===== src/rtl/seg7_pkg.sv =====
// rtl/seg7_pkg.sv - active-low common-anode 7-segment patterns {dp,g,f,e,d,c,b,a} and BCD decode.
package seg7_pkg;

  localparam logic [7:0] SEG7_BLANK = 8'hFF;

  localparam logic [7:0] SEG7_DIGIT [0:9] = '{
    8'hC0, 8'hF9, 8'hA4, 8'hB0, 8'h99,
    8'h92, 8'h82, 8'hD8, 8'h80, 8'h90
  };

  function automatic logic [7:0] seg7_decode(input logic [3:0] bcd);
    if (bcd > 4'd9) return SEG7_BLANK;
    return SEG7_DIGIT[bcd];
  endfunction

endpackage


===== src/rtl/bcd_digit.sv =====
// rtl/bcd_digit.sv - one BCD decade register with load/clear/inc/dec and ripple carry/borrow.
module bcd_digit (
  input  logic       clk,
  input  logic       rst,
  input  logic       load,
  input  logic [3:0] load_digit,
  input  logic       clear,
  input  logic       inc,
  input  logic       dec,
  input  logic       cin,
  input  logic       bin,
  output logic [3:0] digit,
  output logic       cout,
  output logic       bout
);

  // carry/borrow ripple depends only on stored digits, never on inc/dec
  assign cout = cin & (digit == 4'd9);
  assign bout = bin & (digit == 4'd0);

  always_ff @(posedge clk) begin
    if (rst) begin
      digit <= 4'd0;
    end else if (load) begin
      digit <= (load_digit > 4'd9) ? 4'd9 : load_digit;
    end else if (clear) begin
      digit <= 4'd0;
    end else if (inc && cin) begin
      digit <= (digit == 4'd9) ? 4'd0 : digit + 4'd1;
    end else if (dec && bin) begin
      digit <= (digit == 4'd0) ? 4'd9 : digit - 4'd1;
    end
  end

endmodule


===== src/rtl/bcd_updown_display.sv =====
// rtl/bcd_updown_display.sv - DIGITS-decade BCD up/down counter with multiplexed 7-segment scan.
// Define BCD_LZ_BLANK_EN to blank leading zeros on the display.
module bcd_updown_display
  import seg7_pkg::*;
#(
  parameter int DIGITS   = 4,
  parameter int TICK_DIV = 12000,
  parameter int SCAN_DIV = 48,
  parameter int SATURATE = 0
) (
  input  logic                  clk,
  input  logic                  rst,
  input  logic                  up_n,
  input  logic                  down_n,
  input  logic                  clear_n,
  input  logic                  load,
  input  logic [4*DIGITS-1:0]   load_value,
  output logic [4*DIGITS-1:0]   count_bcd,
  output logic                  wrap,
  output logic [7:0]            seg,
  output logic [DIGITS-1:0]     digit_en_n
);

  localparam int TW = $clog2(TICK_DIV);
  localparam int SW = (SCAN_DIV > 1) ? $clog2(SCAN_DIV) : 1;
  localparam int IW = (DIGITS > 1) ? $clog2(DIGITS) : 1;
  localparam logic [TW-1:0] TICK_LAST = TW'(TICK_DIV - 1);
  localparam logic [SW-1:0] SCAN_LAST = SW'(SCAN_DIV - 1);
  localparam logic [IW-1:0] IDX_LAST  = IW'(DIGITS - 1);
  localparam bit            SAT       = (SATURATE != 0);

  logic [TW-1:0] tdiv;
  logic [SW-1:0] sdiv;
  logic [IW-1:0] scan_idx;
  logic          tick;
  logic          do_clear, do_up, do_dn, inc, dec, wrap_d;
  logic [DIGITS:0] carry, borrow;
  logic [3:0]    digit_q [DIGITS];
  logic [3:0]    cur_digit;
  logic          blank;
  logic [7:0]    seg_d;
  logic [DIGITS-1:0] en_onehot;

  assign tick     = (tdiv == TICK_LAST);
  assign do_clear = tick & ~clear_n;
  assign do_up    = tick & clear_n & ~up_n;
  assign do_dn    = tick & clear_n & up_n & ~down_n;

  // carry[DIGITS]/borrow[DIGITS] flag the all-9 / all-0 roll points
  assign inc    = do_up & ~(SAT & carry[DIGITS]);
  assign dec    = do_dn & ~(SAT & borrow[DIGITS]);
  assign wrap_d = ~load & ~SAT & ((do_up & carry[DIGITS]) | (do_dn & borrow[DIGITS]));

  assign carry[0]  = 1'b1;
  assign borrow[0] = 1'b1;

  for (genvar i = 0; i < DIGITS; i++) begin : g_digit
    bcd_digit u_digit (
      .clk        (clk),
      .rst        (rst),
      .load       (load),
      .load_digit (load_value[4*i +: 4]),
      .clear      (do_clear),
      .inc        (inc),
      .dec        (dec),
      .cin        (carry[i]),
      .bin        (borrow[i]),
      .digit      (digit_q[i]),
      .cout       (carry[i+1]),
      .bout       (borrow[i+1])
    );
    assign count_bcd[4*i +: 4] = digit_q[i];
  end

  assign cur_digit = digit_q[scan_idx];

`ifdef BCD_LZ_BLANK_EN
  logic [DIGITS:0] lz;

  // lz[i]: digit i and every digit above it are zero
  always_comb begin
    lz         = '0;
    lz[DIGITS] = 1'b1;
    for (int i = DIGITS - 1; i >= 0; i--) begin
      lz[i] = lz[i+1] & (digit_q[i] == 4'd0);
    end
  end

  assign blank = (scan_idx != '0) && lz[scan_idx];
`else
  assign blank = 1'b0;
`endif

  always_comb begin
    seg_d               = blank ? SEG7_BLANK : seg7_decode(cur_digit);
    en_onehot           = '0;
    en_onehot[scan_idx] = 1'b1;
  end

  always_ff @(posedge clk) begin
    if (rst) begin
      tdiv       <= '0;
      sdiv       <= '0;
      scan_idx   <= '0;
      wrap       <= 1'b0;
      seg        <= SEG7_DIGIT[0];
      digit_en_n <= ~(DIGITS'(1));
    end else begin
      tdiv <= tick ? '0 : tdiv + 1'b1;
      wrap <= wrap_d;
      if (sdiv == SCAN_LAST) begin
        sdiv     <= '0;
        scan_idx <= (scan_idx == IDX_LAST) ? '0 : scan_idx + 1'b1;
      end else begin
        sdiv <= sdiv + 1'b1;
      end
      // both display outputs come from the same index on the same edge
      seg        <= seg_d;
      digit_en_n <= ~en_onehot;
    end
  end

endmodule


===== config.mk =====
export PLATFORM = ihp-sg13g2
export DESIGN_NAME = bcd_updown_display
export DESIGN_NICKNAME = d
export VERILOG_FILES = /design/src/rtl/seg7_pkg.sv /design/src/rtl/bcd_digit.sv /design/src/rtl/bcd_updown_display.sv
export SDC_FILE = /design/constraint.sdc
export NUM_CORES = 1
export LEC_CHECK = 0
export BUFFER_PORTS_ARGS = -buffer_cell sg13g2_buf_4
export CAP_MARGIN = 20
export CORE_MARGIN = 17
export CORE_UTILIZATION = 59
export DETAILED_ROUTE_END_ITERATION = 12
export PLACE_DENSITY_LB_ADDON = 0.08
export SKIP_LAST_GASP = 1
export SLEW_MARGIN = 20
export SYNTH_ARGS = -nofsm -noshare
export SYNTH_HDL_FRONTEND = slang
export SYNTH_SLANG_ARGS = --single-unit

===== constraint.sdc =====
create_clock -name clk -period 2.05 [get_ports clk]
set_input_delay 0 -clock clk [delete_from_list [all_inputs] [get_ports clk]]
set_output_delay 0 -clock clk [all_outputs]
set_load 0.1 [all_outputs]

Yosys cells after proc, flatten, opt, wreduce, memory -nomap -nowiden
Memories as Yosys holds them, arrays and structs flattened.
Index checks and enable logic that the tools add are counted.
{"block": "classes", "n_addsub": 11, "magnitude_cmp": 9, "eq_ne": 7, "mux": 39, "bitwise": 22, "n_reduce_logical": 17}
{"op": "4-bit two-way mux", "count": 30}
{"op": "8-bit two-way mux", "count": 4}
{"op": "4-bit > comparator, second input constant", "count": 5}
{"op": "4-bit by 1-bit adder with 4-bit output, second input constant", "count": 4}
{"op": "4-bit equality test, second input constant", "count": 4}
{"op": "4-bit zero test", "count": 4}
{"op": "4-bit nonzero test", "count": 4}
{"op": "4-bit by 1-bit subtractor with 4-bit output, second input constant", "count": 4}
{"op": "14-bit by 1-bit adder with 14-bit output, second input constant", "count": 1}
{"op": "1-bit AND", "count": 14}
{"op": "14-bit equality test, second input constant", "count": 1}
{"op": "4-bit binary-select mux with 2-bit select", "count": 1}
{"op": "1-bit logical AND", "count": 7}
{"op": "6-bit by 1-bit adder with 6-bit output, second input constant", "count": 1}
{"op": "6-bit equality test, second input constant", "count": 1}
{"op": "5-bit >= comparator, second input constant", "count": 1}
{"op": "4-bit NOT with 5-bit output", "count": 1}
{"op": "1-bit NOT", "count": 4}
{"op": "4-bit NOT", "count": 1}
{"op": "2-bit OR reduction", "count": 2}
{"op": "3-bit >= comparator, second input constant", "count": 1}
{"op": "2-bit by 3-bit less-than comparator with 1-bit output, second input constant", "count": 1}
{"op": "2-bit NOT with 3-bit output", "count": 1}
{"op": "2-bit by 1-bit adder with 2-bit output, second input constant", "count": 1}
{"op": "other kinds (6)", "count": 7}
{"block": "totals", "ff_bits": 51, "mem_bits_ro": 128, "inputBits": 22, "wordCells": 116, "n_memories": 1}
{"name": "(no name shown)", "words": 16, "word_bits": 8, "rd": 1, "rd_ports_with_merged_regs": 0, "wr": 0, "line": "seg7_pkg.sv:13", "rtl": "return SEG7_DIGIT[bcd];"}

Longest topological paths before layout
Gate-level depths: netlist of run 1.
{"block": "logic_depth", "ltp_word": 9, "depth_mapped": 11}

Cells and area by module
Synthesis of run 1 repeated with hierarchy kept, for this count alone.
{"block": "unflattened", "cells_unflattened": 400, "area_unflattened_um2": 5934.1}
{"mod": "bcd_updown_display", "instances": 1, "cells_each": 164, "area_each_um2": 3039.0, "seq_area_each_um2": 1665.6}
{"mod": "bcd_digit", "instances": 4, "cells_each": 59, "area_each_um2": 723.8, "seq_area_each_um2": 196.0}

Worst setup path after synthesis of run 1
Ideal clock, no wire load.
{"block": "synth_path", "path_kind": "register to register", "startpoint": "reg g_digit[0].u_digit.digit[0]", "endpoint": "reg g_digit[3].u_digit.digit[3]", "setup_ps": 127, "arrival_time_ps": 1616, "required_ps": 1923, "slack_ps": 307, "stages_incl_launch_ff": 10, "cell_sequence": "dfrbpq_1 buf_2 nand2_1 or4_1 nor3_2 buf_8 and4_2 mux2_1 a22oi_1 o21ai_1"}
{"block": "synth_via", "elab_chain_len": 7}
{"item": "start: declaration", "line": "bcd_digit.sv:12", "rtl": "output logic [3:0] digit,"}
{"item": "start signal: assignment", "line": "bcd_digit.sv:25", "rtl": "digit <= (load_digit > 4'd9) ? 4'd9 : load_digit;"}
{"item": "start signal: assignment", "line": "bcd_digit.sv:29", "rtl": "digit <= (digit == 4'd9) ? 4'd0 : digit + 4'd1;"}
{"item": "start signal: assignment", "line": "bcd_digit.sv:31", "rtl": "digit <= (digit == 4'd0) ? 4'd9 : digit - 4'd1;"}
{"item": "4-bit equality test", "line": "bcd_digit.sv:18", "rtl": "assign cout = cin & (digit == 4'd9);"}
{"item": "1-bit AND (2 in a row)", "line": "bcd_digit.sv:18"}
{"item": "1-bit logical AND", "line": "bcd_digit.sv:28", "rtl": "end else if (inc && cin) begin"}
{"item": "4-bit two-way mux", "line": "bcd_digit.sv:28"}
{"item": "4-bit two-way mux", "line": "bcd_digit.sv:26", "rtl": "end else if (clear) begin"}
{"item": "4-bit two-way mux", "line": "bcd_digit.sv:24", "rtl": "end else if (load) begin"}
{"item": "end signal: assignment", "line": "bcd_digit.sv:25"}
{"item": "end signal: assignment", "line": "bcd_digit.sv:29"}
{"item": "end signal: assignment", "line": "bcd_digit.sv:31"}
{"item": "end: declaration", "line": "bcd_digit.sv:12"}
Parallel ways exist; a longest one is shown, timed or not.
A chain may end at the register's enable or synchronous reset.

Worst setup path in the final report of run 1
{"block": "layout_path", "startpoint": "reg tdiv[0]", "endpoint": "reg g_digit[2].u_digit.digit[2]"}
{"block": "layout_via", "elab_chain_len": 7}
{"item": "start: declaration", "line": "bcd_updown_display.sv:32", "rtl": "logic [TW-1:0] tdiv;"}
{"item": "start signal: assignment", "line": "bcd_updown_display.sv:109", "rtl": "tdiv <= tick ? '0 : tdiv + 1'b1;"}
{"item": "14-bit equality test *", "line": "bcd_updown_display.sv:44", "rtl": "assign tick = (tdiv == TICK_LAST);"}
{"item": "1-bit AND", "line": "bcd_updown_display.sv:46, bcd_updown_display.sv:47"}
{"item": "1-bit AND", "line": "bcd_updown_display.sv:46", "rtl": "assign do_up = tick & clear_n & ~up_n;"}
{"item": "1-bit logical AND", "line": "bcd_digit.sv:28"}
{"item": "4-bit two-way mux", "line": "bcd_digit.sv:28"}
{"item": "4-bit two-way mux", "line": "bcd_digit.sv:26"}
{"item": "4-bit two-way mux", "line": "bcd_digit.sv:24"}
{"item": "end signal: assignment", "line": "bcd_digit.sv:25"}
{"item": "end signal: assignment", "line": "bcd_digit.sv:29"}
{"item": "end signal: assignment", "line": "bcd_digit.sv:31"}
{"item": "end: declaration", "line": "bcd_digit.sv:12"}
Every way passes the cells marked *; elsewhere a longest branch is shown, timed or not.

==> flow_summary.ini, run 1 <==
[outcome]
status = complete, no violations

[placement]
dpl.hpwl_um = 8942
placed_area_um2 = 6980
place_worst_setup_slack_ns = 0.2242
place_congestion = 0.5014
portBuffers = 49

[yosys]
ys_types = 37
synth_compound_area_share_pct = 13.04
netlist.area_leader.share_pct = 40.13
muxShareOfSynthArea_pct = 5.500
synthXorXnorAreaFrac_pct = 5.232
synthSimpleGateAreaFrac_pct = 28.09
synth_comb_area_leader = simple AND/OR/NAND/NOR gates
ys.flop_type = dfrbpq_1
ys_seq_area_share_pct = 40.13
synth_area_leaders = dfrbpq_1 (40%), nor2_1 (5.5%), o21ai_1 (5.4%)
synth-seq-cells = 50
synth_top_area_cell = dfrbpq_1
ys_warn_count = 1
avgSynthCellArea_um2 = 14.96
synth_area_um2 = 6104
synth_cells = 408

[clock_tree]
post_cts_resize_count = 0
htree_levels = 3
clock_path_buffers = 2
cts_tree = done
path_clk_slew_ns = 0.06
insertion_delay_ns = 0.24
cts.sinks = 50
root_buffer = buf_4
numCtsBuffers = 9

[route]
ant_nets = 0
drtPass1Iterations = 4
metal3WireLength_um = 4936
drt_iter0_drc = 273
wl_per_cell_um = 22.54
wl_metal4_um = 589
remaining_drc_errors = 0
vias_per_cell = 5.956
vias = 3079
wl_metal2_um = 6079
wl_um = 11650

[sta]
fin_crit_sh_pct = 84.80
fin_tns_setup_ns = 0
fin_crit_ns = 1.738
drv_fanout = 0
max_clock_freq_mhz = 575.3
setup_viol = 0
hold_violations = 0
fin_ws_ns = 0.3117
tightest_slew_ns = 0.3872
finalMaxSlewViolations = 0
hold-worst-slack_ns = 0.02642
finClkSkew_ns = 0.01391
relSlewSlack_pct = 84.56
rsz0062_at_grt = false

[floorplan]
row_count = 26
die_h_um = 135.7
core_area_um2 = 9954
start_util_pct = 61.32
ioPinCount = 51
die_w_um = 135.7
die_area_um2 = 18420
n_tap_cell = 0

[layout]
syn_to_final_growth_pct = 19.38
stdcell_area_um2 = 7287
final_core_util_pct = 73.20
finalNetCount = 535
fillers = 477
multi_input_area_um2 = 3166
drive_above_1_share_pct = 13.54
layout_common_cells = buf_4 (58), tiehi (51), dfrbpq_1 (50)
ff_latch_area_um2 = 2449
final_common_cell = buf_4
antenna_cells = 0

[setup_path]
cp-end-kind = flop
crit_type = flop to flop
critical_path.top_delay_family = simple AND/OR/NAND/NOR gates
critPathMaxFanout = 8
startpoint_type = flop
cp_data_arrival_time_ns = 1.87
cp_num_buf_inv = 1
required_ns = 2.18
slowest_delay_ns = 0.37
critical_path.cell_chain = nand4_1 > or4_1 > nor3_2 > buf_1 > mux2_1 > a221oi_1 > nand3b_1 > o21ai_1
slowest_stage = or4_1

[grt]
grt_max_degree = 9
grt_overflow = 0
track_usage_pct = 8.924
grt_pass1_vias = 3056
antenna_found_initial = 0
grt_pass1_wl_um = 18630

[run]
drv_cap = 0

[power]
powerDensity_nw_per_um2 = 290.4
p_leak_nw = 204.0
peakVddDrop_uv = 5379

[hold_path]
hp-class = input pin to flop
[sequential cells by signal, indices dropped and copies added, names as in the netlist]
name / cells
sdiv: 6
seg: 7
digit_en_n: 4
wrap: 1
g_digit.u_digit.digit: 16
tdiv: 14
scan_idx: 2
[stage by stage]
stage	power (mW)	cells
3_3_place_gp	1.726	491
4_1_cts	2.126	513
5_1_grt	2.192	517
6_report	2.116	517
2_1_floorplan	1.638	458
3_5_place_dp	1.731	491
[layer usage]
metal | track usage (%) | share of wire (%)
Metal2 | 23.27 | 52
Metal5 | 0 | 0.39
Metal3 | 13.30 | 42
Metal4 | 0.3324 | 5.1
[worst min-delay path, stage by stage]
cell     delay [ns]
buf_4          0.06
a22oi_1        0.10
o21ai_1        0.07
[Yosys cell counts (10+ instances only)]
cell type,n
nand3_1,20
a21oi_1,17
nand2b_1,10
nor3_1,20
xor2_1,12
nor2_1,46
o21ai_1,36
nand2_1,28
buf_1,26
a22oi_1,10
buf_2,11
xnor2_1,10
dfrbpq_1,50
inv_1,17
[area by class of cell]
cell class | instances | share of cell area (%)
Clock buffer | 9 | 1.793
Clock inverter | 6 | 0.4482
Inverter | 17 | 1.270
Multi-Input combinational cell | 298 | 43.45
Sequential cell | 50 | 33.62
Tie cell | 51 | 5.080
Timing Repair Buffer | 86 | 14.34
[cell families (layout without fill, tap and decap cells)]
logic type	Yosys count	after routing
AO/OA/AOI/OAI	78	78
XOR/XNOR	22	22
buffers and inverters	59	118
flip-flops	50	50
multiplexers	13	13
other	1	51
AND/OR/NAND/NOR	185	185
[repair_timing]
| item | in CTS | in global routing |
|---|---|---|
| setup buffers | 0 | 4 |
| hold buffers | 7 | 0 |
| endpoints found under the setup margin | 0 | 1 |
| hold endpoints to repair | 7 | 0 |
[power breakdown]
group	total (mW)	switching, mW	internal [mW]
registers	1.37	0.0239	1.35
logic	0.352	0.228	0.124
clock network	0.391	0.220	0.171
[final timing paths]
kind / start / to / slack (ns) / cells after the start
setup / recovery: tdiv[0] / g_digit[2].u_digit.digit[2] / 0.31 / 8
hold / removal: load_value[2] / g_digit[0].u_digit.digit[2] / 0.03 / 3
setup reg to reg: tdiv[0] / g_digit[2].u_digit.digit[2] / 0.31 / 8
hold reg to reg: sdiv[0] / sdiv[0] / 0.32 / 1
Note: power is estimated with default switching activity, not from simulation.
==> run 2, diff against run 1 <==
CORE_UTILIZATION = 53   (was 59)
clock period = 1.5 ns   (was 2.05 ns; I/O delays follow)
==> flow_summary.ini, run 2 (synthesis gave the netlist of run 1 again) <==
[power]
p_leak_nw = 238.4
p_comb_share_pct = 17.2
switching_share_pct = 22.97
powerDensity_nw_per_um2 = 381.0
power.internal_mw = 2.270
p_switching_mw = 0.6770
clockPowerShare_pct = 19.1
peakVddDrop_uv = 4451
seqPwrFrac_pct = 63.7

[clock_tree]
htree_levels = 3
insertion_delay_ns = 0.24
clock_path_buffers = 2
root_buffer = buf_4
cts_tree = done
cts.sinks = 50
numCtsBuffers = 9
path_clk_slew_ns = 0.06

[grt]
grt_overflow = 0
grt_pass1_wl_um = 19680
antenna_found_initial = 0
grt_pass1_vias = 3215
grt_max_degree = 9
track_usage_pct = 8.583

[setup_path]
r2r-start = tdiv[11]
worstRegToRegCells = 10
crit_type = flop to flop
required_ns = 1.63
cp_data_arrival_time_ns = 1.61
slowest_stage = dfrbpq_1
slowest_delay_ns = 0.23
timing.rr.end = g_digit[2].u_digit.digit[1]
startpoint_type = flop
critPathMaxFanout = 5
critical_path.cell_chain = and3_1 > nand3_1 > buf_1 > nor3_2 > buf_2 > buf_1 > nand3_1 > nand3b_1 > nand4_1 > a21oi_1
rrSetupSlack_ns = 0.02
cp-end-kind = flop

[sta]
hold_violations = 0
fin_crit_sh_pct = 98.54
finalMaxSlewViolations = 0
relSlewSlack_pct = 87.35
max_clock_freq_mhz = 676.5
finClkSkew_ns = 0.01149
fin_ws_ns = 0.02184
rsz0062_at_grt = true
fin_crit_ns = 1.478
drv_fanout = 0
tightest_slew_ns = 0.3173
setup_viol = 0

[floorplan]
die_h_um = 141.3
ioPinCount = 51
die_w_um = 141.3
n_tap_cell = 0
start_util_pct = 56.12
core_area_um2 = 10880
die_area_um2 = 19970
row_count = 27

[layout]
largest_reg_flops = 16
layout_common_cells = buf_4 (59), buf_1 (59), tiehi (51)
finalNetCount = 575
reg_top3 = g_digit.u_digit.digit: 16 flops, tdiv: 14 flops, seg: 7 flops
antenna_cells = 0
stdcell_area_um2 = 7737
syn_to_final_growth_pct = 26.75
top_register = g_digit.u_digit.digit
drive_above_1_share_pct = 18.46
fillers = 529

[hold_path]
hold_path_depth = 4
hp-class = input pin to flop
hold_end = g_digit[1].u_digit.digit[3]
worstHoldStart = load_value[7]

[route]
wl_um = 12300
vias = 3250
ant_nets = 0
wl_per_cell_um = 22.05
vias_per_cell = 5.824
drtPass1Iterations = 4
drt_iter0_drc = 280
remaining_drc_errors = 0

[run]
drv_cap = 0

[placement]
place_worst_setup_slack_ns = 0.001755
place_congestion = 0.4947
dpl.hpwl_um = 9610
portBuffers = 49
placed_area_um2 = 7236

[outcome]
status = complete, no violations
## run 2: changes by cell type in the layout (fill, tap and decap cells not counted), moves of 3 or more
cell / before / now
buf_1: 29 / 59
buf_2: 1 / 7
buf_8: 0 / 3
dfrbpq_1: 50 / 37
dfrbpq_2: 0 / 13
nand2_1: 28 / 25
nand2_2: 1 / 4
## run 2: critical path: cells and delay by family (launching register included)
kind,cells,cell delay [ns]
and+or+nand+nor,6,0.70
buffers and inverters,3,0.34
DFF,1,0.23
AOI/OAI and AO/OA,1,0.09
## run 2: final cells by class
cell class | instances | area [um2] | area share, %
clock buffers | 10 | 137.9 | 1.782
flip-flops and latches | 50 | 2473 | 31.97
tie cells | 51 | 370.1 | 4.784
repair buffers | 126 | 1412 | 18.25
inverters | 17 | 92.53 | 1.196
multi-input cells | 298 | 3219 | 41.60
clock inverters | 6 | 32.66 | 0.4221
## run 2: power by group through the flow
| stage | clock network (mW) | registers, mW | logic [mW] |
|---|---|---|---|
| finish | 0.564 | 1.88 | 0.506 |
| global route | 0.638 | 1.88 | 0.543 |
| CTS | 0.579 | 1.88 | 0.496 |
| detailed placement | 0 | 1.90 | 0.482 |
| global placement | 0 | 1.90 | 0.477 |
| floorplan | 0 | 2.02 | 0.239 |
## run 2: through the flow
stage                     utilization, %  cells  hold WS (ns)  setup TNS (ns)  power (mW)
after CTS                          69.55    548       0.01008               0       2.950
after global placement             66.53    521        0.1664               0       2.377
final                              71.14    558       0.02172               0       2.948
after floorplan                        -    458        0.1242        -0.07644       2.257
after detailed placement           66.53    521        0.1643               0       2.384
after global routing               71.14    558      0.003881         -0.4414       3.060
## run 2: repair_timing
item | CTS | global route
endpoints found under the hold margin | 7 | 0
gates resized for setup | 3 | 19
pin swaps | 3 | 14
hold buffers | 8 | 0
setup buffers | 3 | 10
endpoints found under the setup margin | 5 | 17
## run 2: how the worst max path moves through the flow
stage / end / startpoint / slack, ns / cells past startpoint
after floorplan: g_digit[2].u_digit.digit[2] / g_digit[0].u_digit.digit[1] / -0.04 / 10
after global placement: g_digit[2].u_digit.digit[1] / tdiv[10] / 0.05 / 9
after detailed placement: g_digit[2].u_digit.digit[1] / tdiv[10] / 0.002 / 9
after CTS: g_digit[2].u_digit.digit[2] / tdiv[2] / 0.02 / 8
after global routing: wrap / tdiv[1] / -0.07 / 8
final: g_digit[2].u_digit.digit[1] / tdiv[11] / 0.02 / 10
## run 2: layer usage
metal	wire (um)	vias up	GRT usage [%]
Metal1	-	1707	-
Metal2	6471	1446	21.52
Metal3	5344	97	13.58
Metal4	488	0	0.1395
Metal5	0	-	0
